## src/rtl/cache_pkg.sv

```systemverilog
// Shared widths, FSM state encoding and cache entry layout for the BDI cache fill path.
package cache_pkg;

  localparam int TAG_FIELD     = 19;
  localparam int DATA_FIELD    = 256;
  localparam int WORD_WIDTH    = 32;
  localparam int LINE_WORDS    = 16;
  localparam int SETS          = 128;
  localparam int WAYS          = 8;
  localparam int SET_BITS      = $clog2(SETS);
  localparam int WAY_BITS      = $clog2(WAYS);
  localparam int WORD_IDX_BITS = $clog2(LINE_WORDS);
  localparam int LINE_BITS     = LINE_WORDS * WORD_WIDTH;
  localparam int ENTRY_BITS    = 2 + TAG_FIELD + DATA_FIELD;

  typedef enum logic [2:0] {
    IDLE,
    REQ,
    FILL,
    COMP,
    WRITE,
    DONE
  } miss_state_t;

  typedef struct packed {
    logic                  valid_hi;
    logic                  valid_lo;
    logic [TAG_FIELD-1:0]  tag;
    logic [DATA_FIELD-1:0] payload;
  } cache_entry_t;

  // Critical-word-first burst: beat b lands in word (crit + b) mod LINE_WORDS.
  function automatic logic [WORD_IDX_BITS-1:0] fill_slot(
    input logic [WORD_IDX_BITS-1:0] crit,
    input logic [WORD_IDX_BITS-1:0] beat
  );
    return crit + beat;
  endfunction

endpackage

```

## src/rtl/cache_miss_handler_victim_rr_table.sv

```systemverilog
// Per-set round-robin victim pointers: combinational read, single increment port.
module victim_rr_table
  import cache_pkg::*;
(
  input  logic                clk,
  input  logic                rst_n,
  input  logic [SET_BITS-1:0] rd_set,
  output logic [WAY_BITS-1:0] rd_way,
  input  logic                inc,
  input  logic [SET_BITS-1:0] inc_set
);

  logic [WAY_BITS-1:0] ptr [SETS];

  // Pointer wraps 7 -> 0 naturally through the 3-bit add.
  always_ff @(posedge clk or negedge rst_n) begin
    if (!rst_n) begin
      ptr <= '{default: '0};
    end else if (inc) begin
      ptr[inc_set] <= ptr[inc_set] + 1'b1;
    end
  end

  assign rd_way = ptr[rd_set];

endmodule

```

## src/rtl/cache_miss_handler.sv

```systemverilog
// Read-miss fill engine: burst fetch, compress, victim write, missed-word return.
// Define CACHE_MISS_CRIT_WORD_FWD_EN to return the critical word right after beat 0.
module cache_miss_handler
  import cache_pkg::*;
(
  input  logic                     clk,
  input  logic                     rst_n,
  input  logic                     miss_req_valid,
  output logic                     miss_req_ready,
  input  logic [TAG_FIELD-1:0]     miss_req_tag,
  input  logic [SET_BITS-1:0]      miss_req_index,
  input  logic [WORD_IDX_BITS-1:0] miss_req_word_addr,
  output logic                     mem_req_valid,
  input  logic                     mem_req_ready,
  output logic [31:0]              mem_req_addr,
  input  logic                     mem_rsp_valid,
  input  logic [WORD_WIDTH-1:0]    mem_rsp_data,
  output logic                     comp_valid,
  output logic [LINE_BITS-1:0]     comp_line,
  input  logic                     comp_done,
  input  logic                     comp_fits,
  input  logic [DATA_FIELD-1:0]    comp_data,
  output logic [ENTRY_BITS-1:0]    cache_write_data,
  output logic [9:0]               cache_write_index,
  output logic                     cache_write_on_demand,
  output logic                     miss_resp_valid,
  output logic [WORD_WIDTH-1:0]    miss_resp_word
);

  miss_state_t state, state_next;

  logic [TAG_FIELD-1:0]                     req_tag_q;
  logic [SET_BITS-1:0]                      req_set_q;
  logic [WORD_IDX_BITS-1:0]                 req_word_q;
  logic [WORD_IDX_BITS-1:0]                 beat_q;
  logic [LINE_WORDS-1:0][WORD_WIDTH-1:0]    line_q;
  logic                                     comp_fits_q;
  logic [DATA_FIELD-1:0]                    comp_data_q;
  logic                                     resp_valid_q;
  logic [WORD_WIDTH-1:0]                    resp_word_q;
  logic [WAY_BITS-1:0]                      victim_way;
  logic                                     victim_inc;
  cache_entry_t                             write_entry;

  victim_rr_table u_victim (
    .clk     (clk),
    .rst_n   (rst_n),
    .rd_set  (req_set_q),
    .rd_way  (victim_way),
    .inc     (victim_inc),
    .inc_set (req_set_q)
  );

  always_ff @(posedge clk or negedge rst_n) begin
    if (!rst_n) state <= IDLE;
    else        state <= state_next;
  end

  always_comb begin
    state_next            = state;
    miss_req_ready        = 1'b0;
    mem_req_valid         = 1'b0;
    comp_valid            = 1'b0;
    cache_write_on_demand = 1'b0;
    victim_inc            = 1'b0;
    case (state)
      IDLE: begin
        miss_req_ready = 1'b1;
        if (miss_req_valid) state_next = REQ;
      end
      REQ: begin
        mem_req_valid = 1'b1;
        if (mem_req_ready) state_next = FILL;
      end
      FILL: begin
        if (mem_rsp_valid && (beat_q == WORD_IDX_BITS'(LINE_WORDS - 1))) state_next = COMP;
      end
      COMP: begin
        comp_valid = 1'b1;
        if (comp_done) state_next = WRITE;
      end
      WRITE: begin
        cache_write_on_demand = 1'b1;
        victim_inc            = 1'b1;
        state_next            = DONE;
      end
      DONE:    state_next = IDLE;
      default: state_next = IDLE;
    endcase
  end

  // Request context, line assembly and compressor result capture.
  always_ff @(posedge clk or negedge rst_n) begin
    if (!rst_n) begin
      req_tag_q   <= '0;
      req_set_q   <= '0;
      req_word_q  <= '0;
      beat_q      <= '0;
      line_q      <= '0;
      comp_fits_q <= 1'b0;
      comp_data_q <= '0;
    end else begin
      if (state == IDLE && miss_req_valid) begin
        req_tag_q  <= miss_req_tag;
        req_set_q  <= miss_req_index;
        req_word_q <= miss_req_word_addr;
      end
      if (state == REQ) begin
        beat_q <= '0;
      end else if (state == FILL && mem_rsp_valid) begin
        line_q[fill_slot(req_word_q, beat_q)] <= mem_rsp_data;
        beat_q                                <= beat_q + 1'b1;
      end
      if (state == COMP && comp_done) begin
        comp_fits_q <= comp_fits;
        comp_data_q <= comp_data;
      end
    end
  end

`ifdef CACHE_MISS_CRIT_WORD_FWD_EN
  // Beat 0 always carries the missed word, so forward it straight from the bus.
  always_ff @(posedge clk or negedge rst_n) begin
    if (!rst_n) begin
      resp_valid_q <= 1'b0;
      resp_word_q  <= '0;
    end else begin
      resp_valid_q <= (state == FILL) && mem_rsp_valid && (beat_q == '0);
      if ((state == FILL) && mem_rsp_valid && (beat_q == '0)) resp_word_q <= mem_rsp_data;
    end
  end
`else
  // Registered out of WRITE so the pulse lands in DONE, after the cache write.
  always_ff @(posedge clk or negedge rst_n) begin
    if (!rst_n) begin
      resp_valid_q <= 1'b0;
      resp_word_q  <= '0;
    end else begin
      resp_valid_q <= (state == WRITE);
      if (state == WRITE) resp_word_q <= line_q[req_word_q];
    end
  end
`endif

  // An uncompressible line keeps only the half holding the missed word.
  always_comb begin
    write_entry       = '0;
    cache_write_index = '0;
    if (state == WRITE) begin
      write_entry.valid_hi = comp_fits_q | req_word_q[WORD_IDX_BITS-1];
      write_entry.valid_lo = comp_fits_q | ~req_word_q[WORD_IDX_BITS-1];
      write_entry.tag      = req_tag_q;
      if (comp_fits_q)                      write_entry.payload = comp_data_q;
      else if (req_word_q[WORD_IDX_BITS-1]) write_entry.payload = line_q[LINE_WORDS-1:LINE_WORDS/2];
      else                                  write_entry.payload = line_q[LINE_WORDS/2-1:0];
      cache_write_index = {victim_way, req_set_q};
    end
  end

  assign cache_write_data = write_entry;
  assign mem_req_addr     = {req_tag_q, req_set_q, req_word_q, 2'b00};
  assign comp_line        = line_q;
  assign miss_resp_valid  = resp_valid_q;
  assign miss_resp_word   = resp_word_q;

endmodule

```

## config.mk

```make
export PLATFORM = asap7
export DESIGN_NAME = cache_miss_handler
export DESIGN_NICKNAME = d
export VERILOG_FILES = /design/src/rtl/cache_pkg.sv /design/src/rtl/cache_miss_handler_victim_rr_table.sv /design/src/rtl/cache_miss_handler.sv
export SDC_FILE = /design/constraint.sdc
export NUM_CORES = 2
export LEC_CHECK = 0
export ABC_AREA = 0
export BUFFER_PORTS_ARGS = -buffer_cell BUFx2_ASAP7_75t_R
export CAP_MARGIN = 20
export CELL_PAD_IN_SITES_DETAIL_PLACEMENT = 1
export CELL_PAD_IN_SITES_GLOBAL_PLACEMENT = 1
export CORE_ASPECT_RATIO = 1.75
export CORE_MARGIN = 2
export CORE_UTILIZATION = 43
export CORNER = TC
export DETAILED_ROUTE_END_ITERATION = 12
export HOLD_SLACK_MARGIN = 2.0
export PLACE_DENSITY = 0.9
export SKIP_LAST_GASP = 1
export SYNTH_ARGS = -nofsm -noshare
export SYNTH_HDL_FRONTEND = slang
export SYNTH_HIERARCHICAL = 1
export SYNTH_MINIMUM_KEEP_SIZE = 0
export SYNTH_SLANG_ARGS = --single-unit
```

## constraint.sdc

```tcl
# times in ps, capacitances in fF
create_clock -name clk -period 440 [get_ports clk]
set_input_delay 88 -clock clk [delete_from_list [all_inputs] [get_ports clk]]
set_output_delay 88 -clock clk [all_outputs]
set_load 3 [all_outputs]
```

==> results.cfg <==
[critical_path]
path_cells = BUFx6f -> INVx8 -> BUFx3 -> BUFx16f -> NAND2x1 -> OA211x2 -> OA21x2 -> OR3x1 -> OA211x2 -> OA21x2 -> AO21x1 -> AO21x1 -> AND2x2 -> BUFx3
crit_fanout = 25
endpoint = cache_write_index[9]
reg2reg_from = req_set_q[0]
crit_required_ps = 352
cpMaxStageDelayCell = DFFASRHQNx1
start_kind = flop
rr_endpoint = u_victim/ptr[91]
end_kind = primary output
reg2reg_slack_ps = -145
crit_arrival_ps = 555
r2r_cells = 18
crit_start = req_set_q[0]
max_stage_delay_ps = 64
worst-setup-path-type = reg -> out

[detailed_routing]
vias = 109000
dr.pass1.iters = 6
wl_per_cell_microns = 4.91
ant_nets = 0
wl_m4_microns = 11000
drc = 0
drt_iter0_markers = 3199
top_layer_used = M7
wl_m3_microns = 26300
routed_wl_microns = 58300
vias_per_cell = 9.22
m2Wirelength_microns = 12700

[place]
gp_congestion = 0.773
pre_cts_slack_ps = -116
portBuffers = 1190
hpwl_microns = 41700

[clock_tree]
clk_pin_slew_worst_paths_ps = 18
cts_root_buf = BUFx16f
tritoncts = done
clkLatencyLatePin_ps = 114
cts_buffers = 61
htree_levels = 2
clockBufferDepth = 3
cts_sinks = 1223

[power_and_ir_drop]
leakagePower_uw = 1.13
pwr-share-seq_pct = 23.8
combPwrFrac_pct = 64.8
intPower_uw = 12800
p_per_area_nw_per_um2 = 17700
p_sw_share_pct = 48.1
peakVddDrop_uv = 8020
clkPwrFrac_pct = 11.4
p_sw_uw = 11800

[final_layout]
fin_nets = 11500
area_growth_pct = 24.5
final_util_pct = 53.8
layout-drive-gt1-share_pct = 41.6
diodes = 0

[timing]
period_share_pct = 146
rsz0062_at_grt = yes
period_minus_slack_ps = 643
finalSetupViolations = 779
finalHoldViolCount = 0
fmax_ghz = 1.56
tightest_slew_ps = 342
slew_headroom_pct = -6.80
finalMaxSlewViolations = 22
skew_ps = 16.1
setup_ws_ps = -203

[floorplan]
core_area_sq_um = 2580
rows = 249
initial_core_util_pct = 43.2
die_x_microns = 42.5
num_io_pins = 1193
die_y_microns = 71.4
die_area_sq_um = 3040

[yosys]
synth_top_area_cell = DFFASRHQNx1
ys_seq_area_share_pct = 41.5
syn-cell-area_sq_um = 1120
syn_inst = 8084
ys_types = 54
ys.flop_type = DFFASRHQNx1
syn-mean-instance-area_sq_um = 0.138
ys_warn_count = 33
ys_seq_elements = 1223
synth_area_leaders = DFFASRHQNx1 (42%), AO21x1 (9.1%), OA211x2 (7.8%), NAND2x1 (5.2%), AOI211x1 (4.2%)
synth_top_area_share_pct = 41.5
async_flop_share_pct = 100

[min_path]
hold_class = in -> reg
hp-start = comp_data[19]

[run_status]
outcome = finished with violations
violations = slew limit, setup timing

[flow_run]
cap_violations = 0

[global_routing]
gr-total-overflow = 0
grt_use_total_pct = 21.6
grt_first_pass_wirelength_microns = 75800
grt_pass1_vias = 95100
grt_max_degree = 109
cell usage after synthesis, types with 115 or more instances:
library cell,count
AO21x1,1158
OA211x2,750
AND3x1,151
AND2x2,287
OA21x2,359
AOI21x1,265
INVx1,806
AO31x2,115
BUFx2,601
OR3x1,179
NOR2x1,414
NAND2x1,660
OR2x2,320
AOI211x1,268
DFFASRHQNx1,1223
layout by cell type (no fill, tap or decap), types with 251 or more instances in the layout:
cell	count
NAND2x1	655
BUFx3	498
BUFx6f	251
AO21x1	1157
OA211x2	750
DFFASRHQNx1	1223
OR2x2	319
AND2x2	258
OA21x2	359
AOI211x1	268
BUFx2	1757
NOR2x1	414
TIEHIx1	1223
INVx1	792
AOI21x1	265
worst min-delay path by stage:
stage                            to  slack [ps]  depth (start not counted)
global route        comp_data_q[17]          11                          3
floorplan             comp_line[10]          63                          1
finish              comp_data_q[19]          19                          3
global placement      comp_line[10]          70                          1
detailed placement    comp_line[10]          72                          1
CTS                 comp_data_q[25]           2                          4
final cells by class:
class	count	area, sq um
Clock buffer	85	29.3
Clock inverter	27	3.38
Fill cell	17500	1190
Inverter	808	36.2
Multi-Input combinational cell	5274	554
Sequential cell	1223	464
Tap cell	623	18.2
Tie cell	1225	53.6
Timing Repair Buffer	2607	233
Timing Repair inverter	2	0.190
sequential cells by signal, indices dropped and copies added (netlist names), 3 cells and up:
signal / count
comp_line: 512
req_word_q: 4
req_tag_q: 19
req_set_q: 7
beat_q: 4
u_victim/ptr: 384
miss_resp_word: 32
state: 3
comp_data_q: 256
through the flow:
stage          power [uW]  area, sq um  cells  setup TNS, ps  hold WS (ps)
6_report            24600         1390  11900         -61860          18.6
5_1_grt             24700         1390  11900         -58725          11.1
4_1_cts             23500         1390  11900         -53560          2.04
3_5_place_dp        19600         1290  11100         -35007          72.3
3_3_place_gp        19400         1290  11100         -32396          69.9
2_1_floorplan       15700         1170   9306         -11140          62.7
worst max-delay path: cells and delay by family (launching register included):
kind | cells | cell delay, ps
buf+inv | 5 | 121
flops | 1 | 64
simple gates | 3 | 68
compound gates | 6 | 182
logic make-up (layout without fill, tap and decap cells):
| logic type | Yosys count | count (layout) | synth area share [%] |
|---|---|---|---|
| AO/OA/AOI/OAI | 3128 | 3129 | 32.2 |
| XOR/XNOR | 11 | 11 | 0.161 |
| adder cells (fa/ha/maj) | 1 | 1 | 0.0183 |
| buffers and inverters | 1585 | 3529 | 9.11 |
| flip-flops | 1223 | 1223 | 41.5 |
| other | 3 | 1225 | 0.0117 |
| AND/OR/NAND/NOR | 2133 | 2133 | 16.9 |
power groups by stage:
stage	Combinational [uW]	Clock (uW)	Sequential [uW]
2_1_floorplan	10100	0	5580
3_3_place_gp	13600	0	5770
3_5_place_dp	13800	0	5820
4_1_cts	15000	2750	5750
5_1_grt	16000	2860	5870
6_report	15900	2810	5850
routing by layer:
metal  up-vias  GRT usage (%)
M1       32800              -
M2       58500           35.0
M3       14900           41.8
M4        3053           12.5
M5         165           16.2
M6          63          0.620
M7           -           2.21
what timing repair did:
| action | in CTS | in global routing |
|---|---|---|
| endpoints found under the hold margin | 311 | 0 |
| hold buffers | 569 | 0 |
| endpoints found under the setup margin | 678 | 782 |
| pin swaps | 35 | 17 |
| setup buffers | 69 | 20 |
| gates resized for setup | 239 | 25 |
| gates cloned | 45 | 1 |
(Power assumes the default switching activity.)
